`config.mk`:
```
export PLATFORM = ihp-sg13g2
export DESIGN_NAME = dna_pattern_scanner
export DESIGN_NICKNAME = d
export VERILOG_FILES = /design/src/rtl/dna_pattern_scanner.sv
export SDC_FILE = /design/constraint.sdc
export NUM_CORES = 1
export LEC_CHECK = 0
export CAP_MARGIN = 20
export CORE_MARGIN = 24
export CORE_UTILIZATION = 60
export DETAILED_ROUTE_END_ITERATION = 10
export DONT_BUFFER_PORTS = 1
export MAX_ROUTING_LAYER = Metal4
export PLACE_DENSITY = 0.79
export SLEW_MARGIN = 25
export SYNTH_ARGS = -nofsm -noshare
export SYNTH_HDL_FRONTEND = slang
export SYNTH_SLANG_ARGS = --single-unit
```
`constraint.sdc`:
```
create_clock -name clk -period 2.2 [get_ports clk]
set_clock_uncertainty 0.05 [all_clocks]
set_input_delay 0.11 -clock clk [delete_from_list [all_inputs] [get_ports clk]]
set_output_delay 0.11 -clock clk [all_outputs]
set_load 0.005 [all_outputs]
```
`src/rtl/dna_pattern_scanner.sv`:
```
// dna_pattern_scanner: accepts nucleotide button presses (A, C, G, T), keeps a
// PAT_LEN-deep history and pulses match whenever the latest PAT_LEN symbols equal
// the loaded target pattern. It also tracks sticky mutant/super_mutant flags and a
// saturating match counter.
//
// Optional feature: define DNA_DEBOUNCE_EN to insert a DEB_CYCLES stable-level
// filter after each button's two-flop synchronizer.
//
// Symbol encoding: A=00, C=01, G=10, T=11. Nucleotide 0 (oldest) sits in bits [1:0].
module dna_pattern_scanner #(
    parameter int unsigned PAT_LEN      = 4,
    parameter int unsigned CNT_W        = 8,
    parameter int unsigned SUPER_THRESH = 3,
    parameter int unsigned DEB_CYCLES   = 4
) (
    input  logic                 clk,
    input  logic                 reset,
    input  logic                 A,
    input  logic                 G,
    input  logic                 C,
    input  logic                 T,
    input  logic                 pat_load,
    input  logic [2*PAT_LEN-1:0] pat_data,
    output logic                 match,
    output logic                 mutant,
    output logic                 super_mutant,
    output logic [CNT_W-1:0]     match_count,
    output logic [3:0]           fill,
    output logic                 sym_err
);

    localparam int unsigned HW = 2 * PAT_LEN;

    typedef enum logic [1:0] {
        StEmpty,
        StFilling,
        StArmed
    } state_e;

    // Button vector indexed by symbol code: bit 0 = A, 1 = C, 2 = G, 3 = T.
    logic [3:0] raw;
    assign raw = {T, G, C, A};

    logic [3:0] sync1_q, sync2_q;
    logic [3:0] cond;
    logic [3:0] prev_q;
    logic [3:0] rise;

    // Two-flop synchronizer. The flops reset to "pressed" so that a button held
    // through reset never looks like a fresh rising edge.
    always_ff @(posedge clk) begin
        if (reset) begin
            sync1_q <= '1;
            sync2_q <= '1;
        end else begin
            sync1_q <= raw;
            sync2_q <= sync1_q;
        end
    end

`ifdef DNA_DEBOUNCE_EN
    localparam int unsigned DCW = (DEB_CYCLES > 1) ? $clog2(DEB_CYCLES) : 1;

    logic [3:0]     deb_q;
    logic [DCW-1:0] deb_cnt_q [4];

    // Stable-level filter: the output follows the synchronized level only after it
    // has differed from the current output for DEB_CYCLES consecutive cycles.
    always_ff @(posedge clk) begin
        if (reset) begin
            deb_q <= '1;
            for (int i = 0; i < 4; i++) begin
                deb_cnt_q[i] <= '0;
            end
        end else begin
            for (int i = 0; i < 4; i++) begin
                if (sync2_q[i] != deb_q[i]) begin
                    if (deb_cnt_q[i] == DCW'(DEB_CYCLES - 1)) begin
                        deb_q[i]     <= sync2_q[i];
                        deb_cnt_q[i] <= '0;
                    end else begin
                        deb_cnt_q[i] <= deb_cnt_q[i] + DCW'(1);
                    end
                end else begin
                    deb_cnt_q[i] <= '0;
                end
            end
        end
    end

    assign cond = deb_q;
`else
    assign cond = sync2_q;
`endif

    // Previous conditioned level for rising-edge detection. Reset high for the
    // same reason as the synchronizer.
    always_ff @(posedge clk) begin
        if (reset) begin
            prev_q <= '1;
        end else begin
            prev_q <= cond;
        end
    end

    assign rise = cond & ~prev_q;

    logic       one_rise;
    logic [1:0] sym;
    logic       accept;
    logic       reject;

    // Decode a single rising edge into a symbol; acceptance also needs every
    // other button to be released.
    always_comb begin
        one_rise = 1'b0;
        sym      = 2'b00;
        unique case (rise)
            4'b0001: begin one_rise = 1'b1; sym = 2'b00; end
            4'b0010: begin one_rise = 1'b1; sym = 2'b01; end
            4'b0100: begin one_rise = 1'b1; sym = 2'b10; end
            4'b1000: begin one_rise = 1'b1; sym = 2'b11; end
            default: begin one_rise = 1'b0; sym = 2'b00; end
        endcase
        accept = one_rise && (cond == rise);
        reject = (|rise) && !accept;
    end

    state_e           state_q, state_d;
    logic [HW-1:0]    pat_q, pat_d;
    logic [HW-1:0]    hist_q, hist_d;
    logic [3:0]       fill_q, fill_d;
    logic [CNT_W-1:0] count_q, count_d;
    logic             match_q, match_d;
    logic             mutant_q, mutant_d;
    logic             super_q, super_d;
    logic             sym_err_q, sym_err_d;

    // Sequencer next state: pattern load wins over any button activity, otherwise
    // an accepted symbol shifts in, advances fill and is compared once armed.
    always_comb begin
        state_d   = state_q;
        pat_d     = pat_q;
        hist_d    = hist_q;
        fill_d    = fill_q;
        count_d   = count_q;
        match_d   = 1'b0;
        mutant_d  = mutant_q;
        super_d   = super_q;
        sym_err_d = 1'b0;

        if (pat_load) begin
            pat_d    = pat_data;
            hist_d   = '0;
            fill_d   = '0;
            count_d  = '0;
            mutant_d = 1'b0;
            super_d  = 1'b0;
            state_d  = StEmpty;
        end else begin
            sym_err_d = reject;
            if (accept) begin
                hist_d = {sym, hist_q[HW-1:2]};
                unique case (state_q)
                    StEmpty: begin
                        fill_d  = 4'd1;
                        state_d = StFilling;
                    end
                    StFilling: begin
                        fill_d  = fill_q + 4'd1;
                        state_d = (fill_d == 4'(PAT_LEN)) ? StArmed : StFilling;
                    end
                    StArmed: begin
                        fill_d  = fill_q;
                        state_d = StArmed;
                    end
                    default: begin
                        fill_d  = '0;
                        state_d = StEmpty;
                    end
                endcase

                if (state_d == StArmed && hist_d == pat_q) begin
                    match_d  = 1'b1;
                    mutant_d = 1'b1;
                    if (count_q != '1) begin
                        count_d = count_q + CNT_W'(1);
                    end
                    if (count_d >= CNT_W'(SUPER_THRESH)) begin
                        super_d = 1'b1;
                    end
                end
            end
        end
    end

    // State register; reset clears everything including the pattern (all A).
    always_ff @(posedge clk) begin
        if (reset) begin
            state_q   <= StEmpty;
            pat_q     <= '0;
            hist_q    <= '0;
            fill_q    <= '0;
            count_q   <= '0;
            match_q   <= 1'b0;
            mutant_q  <= 1'b0;
            super_q   <= 1'b0;
            sym_err_q <= 1'b0;
        end else begin
            state_q   <= state_d;
            pat_q     <= pat_d;
            hist_q    <= hist_d;
            fill_q    <= fill_d;
            count_q   <= count_d;
            match_q   <= match_d;
            mutant_q  <= mutant_d;
            super_q   <= super_d;
            sym_err_q <= sym_err_d;
        end
    end

    assign match        = match_q;
    assign mutant       = mutant_q;
    assign super_mutant = super_q;
    assign match_count  = count_q;
    assign fill         = fill_q;
    assign sym_err      = sym_err_q;

endmodule

```
==> flow_results.org, run 1 <==
** Run status
- Run status :: finished, final reports clean

** Power and ir drop
- Across the VDD grid, the largest voltage drop is 2800 uV.
- Pwr/cell area :: 302 nW/um^2
- The design draws 1490 uW.
- In this run the static leakage power is 0.130 uW.

** STA
- Final Hold Fails :: 0
- Counting I/O delays and the setup requirement, the final critical path takes 1.71 ns.
- Headroom to the max-slew limit came out at 0.833.
- Pins over their fanout limit :: 0
- Based on the critical path, the design can be clocked at up to 0.584 GHz.
- At the pin with the least slew margin, the transition time is 0.420 ns.
- Setup repair after global routing left no endpoint under its margin.
- Max-slew violation count :: 0
- Post-Route Setup TNS :: 0 ns
- Fin crit share :: 0.779
- Setup-violating endpoint count in the final report :: 0

** Clocking
- The cell sitting at the root of the clock tree is a buf_4.
- No sink is reached through more buffers than the 2 on the longest clock path.
- After clock tree synthesis, the clock-pin slew on the worst setup and hold paths is 0.04 ns.
- Total clock sinks :: 44
- Number of buffers inserted by post-CTS setup repair :: 0
- Clock buffer count from CTS :: 9
- TritonCTS built the clock tree.
- Insertion delay of the later-clocked pin in the worst-skew pair :: 0.23 ns
- H-Tree Depth :: 3

** Cells and area
- Fraction of final layout cells sized beyond drive strength 1 :: 0.0521
- Net count reported at finish :: 339
- 0 antenna diodes ended up in the layout.
- Area of the multi-input gates :: 1710 um^2
- Layout area overhead :: 22.7%
- Register Area :: 2160 um^2
- Fillcell total :: 254
- Excluding fillers, the count of instances in the completed layout stands at 326.

** Setup path
- Worst-path maximum fanout :: 7
- By startpoint and endpoint, the worst setup path is classified as register to register.
- STA classifies the critical path endpoint as a register.
- Required @ worst endpoint :: 2.24 ns
- Worst Setup Start Kind :: register
- Signal arrival time at the worst endpoint :: 1.75 ns

** GRT
- The via count of the first global-routing pass is 1785.
- Remaining global-route overflow :: 0
- Antenna violations before repair :: 0
- Total global-route track usage :: 0.0823
- Entering global routing, the biggest net connects 21 pins.
- The first global-routing pass estimated 11.5 mm of wire.

** Yosys
- Among all flip-flop cells after synthesis, the most frequent one is dfrbpq_1.
- Post-synthesis sequential area ratio :: 0.536
- The share of synthesized area in the top cell type comes to 0.536.
- Syn. warnings :: 1
- Most common library cells after synthesis :: 44 x dfrbpq_1, 29 x a21oi_1, 28 x nand2_1
- After technology mapping, the gate count stands at 242.
- Syn Area/Cell :: 16.6 um^2
- Count of cell types in the netlist :: 30
- The largest total area in the synthesized netlist belongs to dfrbpq_1.
- Area contributors post-synth :: dfrbpq_1 54%, a21oi_1 6.5%, nand2_1 5.1%
- In this run, synthesis produced a sequential element count of 44.
- Summing every instance area after synthesis gives 4020 um^2.
- Top-count cell post-synth :: dfrbpq_1

** Routing
- After detailed routing, the number of vias per cell comes to 5.64.
- DRC marker count from the first detailed-route iteration :: 106
- Once detail routing completed, the nets flagged for antenna violations numbered 0.
- After detailed routing, the total wire length is 7.17 mm.
- WL per Instance :: 22.0 um
- The routed layout has 1839 vias.
- After detailed routing, the number of remaining DRC violations is 0.
- The pre-antenna-repair detailed-routing pass consisted of 4 iterations.

** Min path
- The path class of the tightest hold or removal check is input pin to register.

** Floorplan
- Die width :: 130 um
- In this run the standard cell core region covers 6480 um^2.
- During tapcell insertion the tool placed 0 well taps.
- The die covers 16900 um^2.
- Number of placement rows :: 21
- For this configuration, the core starts out at a cell density of 0.621.
- In this run the count of I/O pins placed on the die edge is 31.
- The die is 130 um tall.

** Placement
- The wire-length estimate of the detail-placed layout is 4.74 mm.
- Input/output buffers :: 0
- At the end of routability-driven placement, the weighted congestion stood at 0.579.
- Placed insts :: 282

** Run
- Count of maximum capacitance violations :: 0
==> power breakdown <==
group | switching, uW | total [uW] | internal (uW)
Sequential | 6.11 | 1080 | 1070
Combinational | 37.6 | 83.6 | 45.9
Clock | 172 | 328 | 156
Total | 216 | 1490 | 1280
==> layer usage <==
metal   vias to the layer above  global-route usage  share of wire  wire length (um)
Metal5                        -                   -              0                 0
Metal2                      816               0.165           0.57              4070
Metal3                       31              0.0822           0.41              2960
Metal4                        0                   0          0.020               141
Metal1                      992                   -              -                 -
==> placed cells by master, fill, tap and decap left out <==
| master | n |
|---|---|
| or2_1 | 12 |
| nor2_1 | 13 |
| nor2_2 | 1 |
| nor3_1 | 7 |
| and4_1 | 2 |
| a221oi_1 | 7 |
| xnor2_1 | 3 |
| and2_1 | 6 |
| buf_1 | 10 |
| buf_4 | 9 |
| a22oi_1 | 1 |
| nor2b_2 | 3 |
| o21ai_1 | 9 |
| tiehi | 44 |
| xor2_1 | 6 |
| a21oi_1 | 29 |
| inv_1 | 16 |
| and3_1 | 7 |
| nand2b_1 | 11 |
| mux2_1 | 1 |
| nor2b_1 | 5 |
| nor4_1 | 4 |
| nand3_1 | 8 |
| nor4_2 | 2 |
| nand4_1 | 7 |
| dfrbpq_1 | 44 |
| nand2_1 | 28 |
| dlygate4sd3_1 | 28 |
| or2_2 | 2 |
| nand3b_1 | 1 |
==> logic make-up (layout without fill, tap and decap cells) <==
group                     count (synthesis)  after routing  synth area share
AOI/OAI and AO/OA                        46             46             0.114
xor gates and xnor gates                  9              9            0.0325
buffers and inverters                    22             63            0.0365
DFF                                      44             44             0.536
muxes                                     1              1           0.00451
other                                     1             44           0.00180
and+or+nand+nor                         119            119             0.275
==> worst paths after layout <==
path | from | endpoint | slack, ns | cells after the start
min | pat_load | fill[0] | 0.01 | 2
max | cond[3] | match_count[4] | 0.49 | 6
max reg2reg | cond[3] | match_count[4] | 0.49 | 6
min reg2reg | sync1_q[0] | cond[0] | 0.23 | 1
==> flip-flops by register name, indices dropped and copies added, names as in the netlist <==
register	flops
sym_err	1
match	1
fill	4
super_mutant	1
mutant	1
match_count	8
state_q	2
hist_q	6
pat_q	8
cond	4
sync1_q	4
prev_q	4
==> stage by stage <==
stage	setup WS [ns]	cell area, um^2	util	hold slack [ns]
global route	0.343	4940	0.762	0.00456
CTS	0.511	4910	0.759	0.00721
detailed placement	0.531	4300	0.664	0.123
floorplan	0.791	4330	-	0.165
global placement	0.586	4300	0.664	0.120
finish	0.487	4940	0.762	0.0129
==> worst max-delay path: stages (launching register included) <==
cell	delay, ns
dfrbpq_1	0.20
nor2b_2	0.19
xor2_1	0.17
a221oi_1	0.22
nor4_2	0.38
nand4_1	0.18
a221oi_1	0.17
==> repair_timing <==
| action | CTS | global route |
|---|---|---|
| endpoints found under the setup margin | 0 | 0 |
| hold endpoints to repair | 20 | 0 |
| resized for setup | 0 | 0 |
| hold buffers | 28 | 0 |
==> final cells by class <==
| cell class | count | share of cell area |
|---|---|---|
| Clock buffer | 9 | 0.0265 |
| Multi-Input combinational cell | 175 | 0.347 |
| Sequential cell | 44 | 0.437 |
| Tie cell | 44 | 0.0647 |
| Inverter | 12 | 0.0132 |
| Clock inverter | 4 | 0.00441 |
| Timing Repair Buffer | 38 | 0.107 |
No activity file was read; power rests on OpenSTA's default activity.
==> run 2, diff against run 1 <==
ABC_AREA = 1   (was not set)
CORE_UTILIZATION = 56   (was 60)
PLACE_DENSITY = 0.78   (was 0.79)
clock period = 1.5 ns   (was 2.2 ns; I/O delays follow)
==> flow_results.org, run 2 <==
** Yosys
- Area contributors post-synth :: dfrbpq_1 52%, nand2_1 7.6%, a21oi_1 6.6%
- By area, the combinational part of the netlist is dominated by simple AND/OR/NAND/NOR gates.
- Top-count cell post-synth :: dfrbpq_1
- Complex-gate fraction of the synthesized area :: 0.117 (+0.00381)
- Post-synthesis sequential area ratio :: 0.523 (-0.0132)
- Among all flip-flop cells after synthesis, the most frequent one is dfrbpq_1.
- The area share of the largest cell type after synthesis was 0.523 (-0.0132).
- The synthesized design spends more area on one cell type than any other, namely dfrbpq_1.
- Synthesized instance count :: 280 (+16%)
- After synthesis, the most frequently instantiated cells are 44 x dfrbpq_1, 43 x nand2_1, 36 x inv_1.
- The post-synthesis cell type count was 24 (-20%).
- The mean post-synth cell area is 14.7 um^2 (-11%).
- Post-synthesis xor/xnor area fraction :: 0.0246 (-0.00784)
- The cell area after synthesis came to 4120 um^2 (+2.5%).
- The synthesis warning total is 1 (unchanged).
- The post-synthesis register bit count is 44 (unchanged).
- The simple-gate share of the synthesized area is 0.270 (-0.00502).
- Multiplexer fraction of the synthesized cell area :: 0 (-0.00451)

** Setup path
- The cell depth of the worst flop-to-flop path came to 11 (+5).
- Required @ worst endpoint :: 1.56 ns (-0.68 ns)
- The setup path with the least slack is of type register to register.
- Worst Setup Start Kind :: register
- The peak fanout along the critical path came to 7 (unchanged).
- The signal arrival time at the worst endpoint is 1.40 ns (-0.35 ns).
- The worst setup path is captured at a register.

** Placement
- Input/output buffers :: 0 (unchanged)
- Final weighted congestion in routability-driven placement :: 0.603 (+4.1%)
- The detailed-placement wirelength estimate came to 5.08 mm (+7.2%).

** Power and ir drop
- Pwr/cell area :: 449 nW/um^2 (+49%)
- The leakage power figure is 0.165 uW (+27%).
- The maximum VDD drop was 3880 uV (+39%).

** Clocking
- The clock buffer count from CTS came to 9 (unchanged).
- TritonCTS built the clock tree.
- The clock-pin slew reported for the worst setup and hold paths after clock tree synthesis is 0.05 ns (about the same).
- The level count of the clock H-tree is 3 (unchanged).
- Maximum clock path buffer count :: 2 (unchanged)
- The count of clock tree sinks came to 44 (unchanged).
- Clock tree synthesis selected as its root buffer the cell buf_4.
- Insertion delay of the later-clocked pin in the worst-skew pair :: 0.23 ns (about the same)

** Min path
- Number of stages on the worst hold path :: 2 (unchanged)
- The path class of the tightest hold or removal check is input pin to register.

** Routing
- The detailed router's first-iteration violation count was 93 (-12%).
- WL per Instance :: 19.1 um (-13%)
- Drt drc :: 0 (unchanged)
- Vias post-DR :: 1830 (-0.49%)
- The first-pass iteration count of the detailed router was 4 (unchanged).
- The average via count per standard cell came to 5.13 (-9.1%).
- The antenna violation net count after detailed routing was 0 (unchanged).
- The detailed-route wire length came to 6.81 mm (-5.1%).

** STA
- The tightest slew margin relative to the limit is 0.921 (+0.0885).
- The number of hold violations in the final report was 0 (unchanged).
- Setup-violating endpoint count in the final report :: 0 (unchanged)
- Measured slew at the worst slew-check pin :: 0.198 ns (-0.222 ns)
- The post-layout minimum cycle time is 1.35 ns (-0.367 ns).
- The max-fanout violation count came to 0 (unchanged).
- Setup repair after global routing left no endpoint under its margin.
- The sum of negative setup slack is 0 ns (unchanged).
- Highest achievable clock rate :: 0.743 GHz (+27%)
- The count of final max-slew check failures was 0 (unchanged).
- Fin crit share :: 0.898 (+0.119)

** GRT
- Via count of the first global-routing pass :: 1860 (+4.2%)
- The largest net degree at the start of global routing is 9 (-57%).
- The total routing usage reported by global routing is 0.0772 (-0.00509).
- Antenna violations before repair :: 0 (unchanged)
- The fraction of Metal4 tracks used by global routing came to 0 (unchanged).
- Wire length of the first global-routing pass :: 11.1 mm (-3.5%)
- Global route hottest layer :: Metal2
- Metal3 Usage GRT :: 0.0820 (-0.000185)
- Remaining global-route overflow :: 0 (unchanged)
- The routing usage on Metal2 came to 0.148 (-0.0166).

** Cells and area
- Fillcell total :: 337 (+33%)
- The footprint of the multi-input gates came to 1700 um^2 (-0.74%).
- Layout area overhead :: 18.8%
- The number of nets in the layout came to 370 (+9.1%).
- The share of final-layout standard cells stronger than drive strength 1 is 0.109 (+0.0571).
- The register area came to 2160 um^2 (unchanged).
- End-of-flow core utilization :: 0.689 (-0.0724)
- Leaving out fill and tap cells, the most frequent cells in the layout are 44 x dfrbpq_1, 44 x tiehi, 43 x nand2_1, 40 x inv_1.
- Antenna diode instance count :: 0 (unchanged)

** Floorplan
- The overall die height is 134 um (+3.0%).
- Tap cell count :: 0 (unchanged)
- The area inside the core boundary is 7110 um^2 (+9.7%).
- The area enclosed by the die boundary came to 17900 um^2 (+6.2%).
- Initial core utilization :: 0.580 (-0.0406)
- Die width :: 134 um (+3.0%)
- Num ports :: 31 (unchanged)
- Number of placement rows :: 22 (+4.8%)

** Run status
- The run finished with clean final reports.

** Run
- The number of violations of the max-capacitance limit was 0 (unchanged).
[run 2: path summary, 6_finish.rpt]
kind,from,slack (ns),endpoint
worst max-delay path,cond[1],0.15,super_mutant
worst min-delay path,pat_load,0.04,pat_q[6]
worst max register to register,cond[1],0.15,super_mutant
worst min register to register,sync1_q[1],0.22,cond[1]
[run 2: cell type report]
type / instances / area share
inverters: 39 / 0.0452
tie cells: 44 / 0.0652
clock inverters: 4 / 0.00444
flip-flops and latches: 44 / 0.440
clock buffers: 9 / 0.0267
repair buffers: 26 / 0.0715
multi-input cells: 191 / 0.347
[run 2: metrics by stage]
stage / worst slack (ns) / area [um^2] / hold slack [ns] / instances / total power [uW]
final: 0.154 / 4900 / 0.0359 / 357 / 2200
after global routing: 0.00432 / 4900 / 0.0178 / 357 / 2280
after CTS: 0.117 / 4880 / 0.00536 / 356 / 2210
after detailed placement: 0.148 / 4450 / 0.101 / 326 / 1690
after global placement: 0.182 / 4450 / 0.101 / 326 / 1690
after floorplan: 0.378 / 4440 / 0.122 / 323 / 1680
[run 2: per-layer routing]
layer,vias up,wire (um)
Metal2,781,3770
Metal3,24,2890
Metal4,0,144
Metal5,-,0
Metal1,1025,-
[run 2: worst max-delay path, stage by stage, from the launching register on]
cell and delay [ns]:
dfrbpq_1 0.21, inv_4 0.03, nor2_2 0.04, nor2_2 0.11, nand3_1 0.16, nand2b_1 0.09
nand2_2 0.13, nor2_2 0.08, nand2_2 0.12, nor2_2 0.10, nand2_2 0.07, nand2_2 0.03
[run 2: cell families after synthesis]
| logic type | count (synthesis) |
|---|---|
| compound gates | 53 |
| xor+xnor | 7 |
| buf+inv | 44 |
| flops | 44 |
| other cells | 1 |
| simple gates | 131 |
[run 2: where the power goes]
group / total (uW) / internal (uW) / switching (uW)
Combinational: 119 / 52.3 / 66.9
Sequential: 1590 / 1580 / 10.2
Clock: 492 / 229 / 264
[run 2: repair_timing]
action,CTS,global route
endpoints found under the hold margin,12,0
resized for setup,0,0
setup buffers,0,1
setup endpoints to repair,0,1
hold buffers,17,0
==> run 3, diff against run 2 <==
--- a/config.mk
+++ b/config.mk
@@ -8,5 +8,4 @@
 export ABC_AREA = 1
 export CAP_MARGIN = 20
-export CORE_MARGIN = 24
 export CORE_UTILIZATION = 56
 export DETAILED_ROUTE_END_ITERATION = 10
==> constraint.sdc (replaced) <==
create_clock -name clk -period 1.5 [get_ports clk]
set_clock_uncertainty 0.05 [all_clocks]
set_input_delay 0.075 -clock clk [delete_from_list [all_inputs] [get_ports clk]]
set_output_delay 0.075 -clock clk [all_outputs]
set_load 0.01 [all_outputs]
==> flow_results.org, run 3 (same netlist as run 2, synthesis figures left out) <==
** Clocking
- The post-cts hold buffer count was 17 (unchanged).
- The count of clock tree sinks is 44 (unchanged).
- Clock slew at reported path FFs :: 0.05 ns (about the same)
- The level count of the clock H-tree is 3 (unchanged).
- Insertion delay of the later-clocked pin in the worst-skew pair :: 0.23 ns (about the same)
- CTS tree :: built
- Clock buffer count from CTS :: 9 (unchanged)
- Gates resized, CTS repair :: 0 (unchanged)
- Root Buffer :: buf_4
- The count of buffers added by post-CTS timing repair for setup is 0 (unchanged).
- Maximum clock path buffer count :: 2 (unchanged)

** Routing
- DRC marker count from the first detailed-route iteration :: 96 (+3.2%)
- Pre-antenna DRT Iters :: 4 (unchanged)
- Antenna violation net count after detailed routing :: 0 (unchanged)
- Routed wire length :: 6.25 mm (-8.1%)
- The remaining routing DRC violations was 0 (unchanged).
- Sum of Metal3 wire segment lengths after detailed routing :: 2.70 mm (-6.4%)
- Vias post-DR :: 1849 (+1.0%)
- The Metal2 wire length was 3.45 mm (-8.6%).
- Metal4 routed wirelength :: 103 um (-28%)
- The average via count per standard cell came to 5.18 (+1.0%).
- The routed length per instance came to 17.5 um (-8.1%).

** GRT
- Total global-route track usage :: 0.0907 (+0.0135)
- The total congestion overflow after global routing is 0 (unchanged).
- Via count of the first global-routing pass :: 1938 (+4.2%)
- The largest net degree at the start of global routing was 10 (+1).
- The wire length of the first global-routing pass was 10.7 mm (-4.0%).
- The number of antenna violations at the first check in global routing came to 0 (unchanged).

** Floorplan
- The area inside the core boundary was 7110 um^2 (unchanged).
- Initial core utilization :: 0.580 (unchanged)
- Die boundary height :: 121 um (-9.7%)
- Num ports :: 31 (unchanged)
- Die width :: 121 um (-9.7%)
- The inserted tap cell count is 0 (unchanged).
- The placement row count was 22 (unchanged).
- The area enclosed by the die boundary came to 14600 um^2 (-18%).

** Setup path
- By startpoint and endpoint, the worst setup path is classified as register to register.
- Critical Path Sink Type :: register
- The required time of the critical path came to 1.56 ns (about the same).
- Signal arrival time at the worst endpoint :: 1.39 ns (about the same)
- Worst-path maximum fanout :: 5 (-2)
- Worst Setup Start Kind :: register

** STA
- The tightest slew margin relative to the limit came to 0.923 (+0.00178).
- Post-layout minimum cycle time :: 1.33 ns (-0.0190 ns)
- The count of final setup violators is 0 (unchanged).
- Max-slew violation count :: 0 (unchanged)
- Final-layout worst hold slack :: 0.00916 ns (-0.0267 ns)
- The sum of negative setup slack came to 0 ns (unchanged).
- Measured slew at the worst slew-check pin :: 0.194 ns (-0.00447 ns)
- Setup repair after global routing left no endpoint under its margin.
- Pins over their fanout limit :: 0 (unchanged)
- Fin crit share :: 0.885 (-0.0126)
- The achievable clock frequency was 0.753 GHz (+1.4%).
- Final Hold Fails :: 0 (unchanged)

** Power and ir drop
- Design internal power :: 1860 uW (about the same)
- Pwr/cell area :: 449 nW/um^2 (about the same)
- The logic gate share of total power is 0.054 (about the same).
- Sequential Power Share :: 0.723 (about the same)
- The power dissipated by switching net loads came to 336 uW (-1.4%).
- The maximum VDD drop came to 6210 uV (+60%).
- The clock network fraction of total power came to 0.223 (about the same).
- Standby leakage power :: 0.164 uW (-0.57%)
- Switching power as a share of total power :: 0.153 (-0.00194)

** Min path
- Worst min-delay path class :: input pin to register

** Placement
- Final weighted congestion in routability-driven placement :: 0.592 (-1.7%)
- The detailed-placement wirelength estimate came to 4.64 mm (-8.7%).
- The count of input and output buffers was 0 (unchanged).

** Cells and area
- Antenna diode instance count :: 0 (unchanged)
- From synthesis to final layout, the design area changed by 18.6%.
- Net count reported at finish :: 370 (unchanged)
- The number of fill cells in the layout is 340 (+0.89%).
- Fraction of final layout cells sized beyond drive strength 1 :: 0.106 (-0.00280)
- Most frequent cells in the layout :: 44 x dfrbpq_1, 44 x tiehi, 43 x nand2_1, 40 x inv_1

** Run
- Count of maximum capacitance violations :: 0 (unchanged)

** Run status
- The flow ran to the end, and the final reports show no timing, DRC or antenna violations.
==> run 3: changes by cell type in the layout (fill, tap and decap cells not counted) <==
| cell | before | now |
|---|---|---|
| buf_1 | 8 | 9 |
| buf_4 | 10 | 9 |
==> run 3: power groups by stage <==
stage / registers [uW] / logic, uW / clock network (uW)
after floorplan: 1610 / 71.7 / 0
after global placement: 1610 / 83.2 / 0
after detailed placement: 1610 / 85.2 / 0
after CTS: 1590 / 115 / 506
after global routing: 1590 / 135 / 549
final: 1590 / 119 / 489
==> run 3: final timing paths <==
path                                      to  slack [ns]            from  depth (start not counted)
worst max-delay path            super_mutant        0.17  match_count[1]                         10
worst max register to register  super_mutant        0.17  match_count[1]                         10
worst min register to register       cond[0]        0.22      sync1_q[0]                          1
worst min-delay path                pat_q[7]       0.009        pat_load                          2
==> run 3: worst max-delay path: stages (launching register included) <==
cell and delay [ns]:
dfrbpq_1 0.26, nand2_2 0.09, nor2b_2 0.09, nand2_2 0.10, nor3_2 0.13, nand3_1 0.21, o21ai_1 0.11, nor2_1 0.07
nand2_2 0.04, nand2_2 0.04, nand2_2 0.03
==> run 3: area by class of cell <==
class	instances	area, um^2	area share
clock buffer	9	131	0.0267
tie	44	319	0.0653
clock inverter	4	21.8	0.00445
timing repair buffer	26	343	0.0701
inverter	39	221	0.0453
multi-input combinational	191	1700	0.348
sequential	44	2160	0.441
==> run 3: metal layers <==
| metal | GRT usage | share of wire |
|---|---|---|
| Metal2 | 0.170 | 0.55 |
| Metal3 | 0.0997 | 0.43 |
| Metal4 | 0 | 0.016 |
| Metal5 | - | 0 |
==> run 3: stage by stage <==
| step | power, uW | worst slack (ns) | instances | utilization | cell area (um^2) |
|---|---|---|---|---|---|
| 5_1_grt | 2270 | 0.0319 | 357 | 0.688 | 4890 |
| 2_1_floorplan | 1680 | 0.357 | 323 | - | 4440 |
| 6_report | 2200 | 0.172 | 357 | 0.688 | 4890 |
| 4_1_cts | 2210 | 0.177 | 356 | 0.687 | 4880 |
| 3_5_place_dp | 1690 | 0.196 | 326 | 0.627 | 4450 |
| 3_3_place_gp | 1690 | 0.241 | 326 | 0.627 | 4450 |
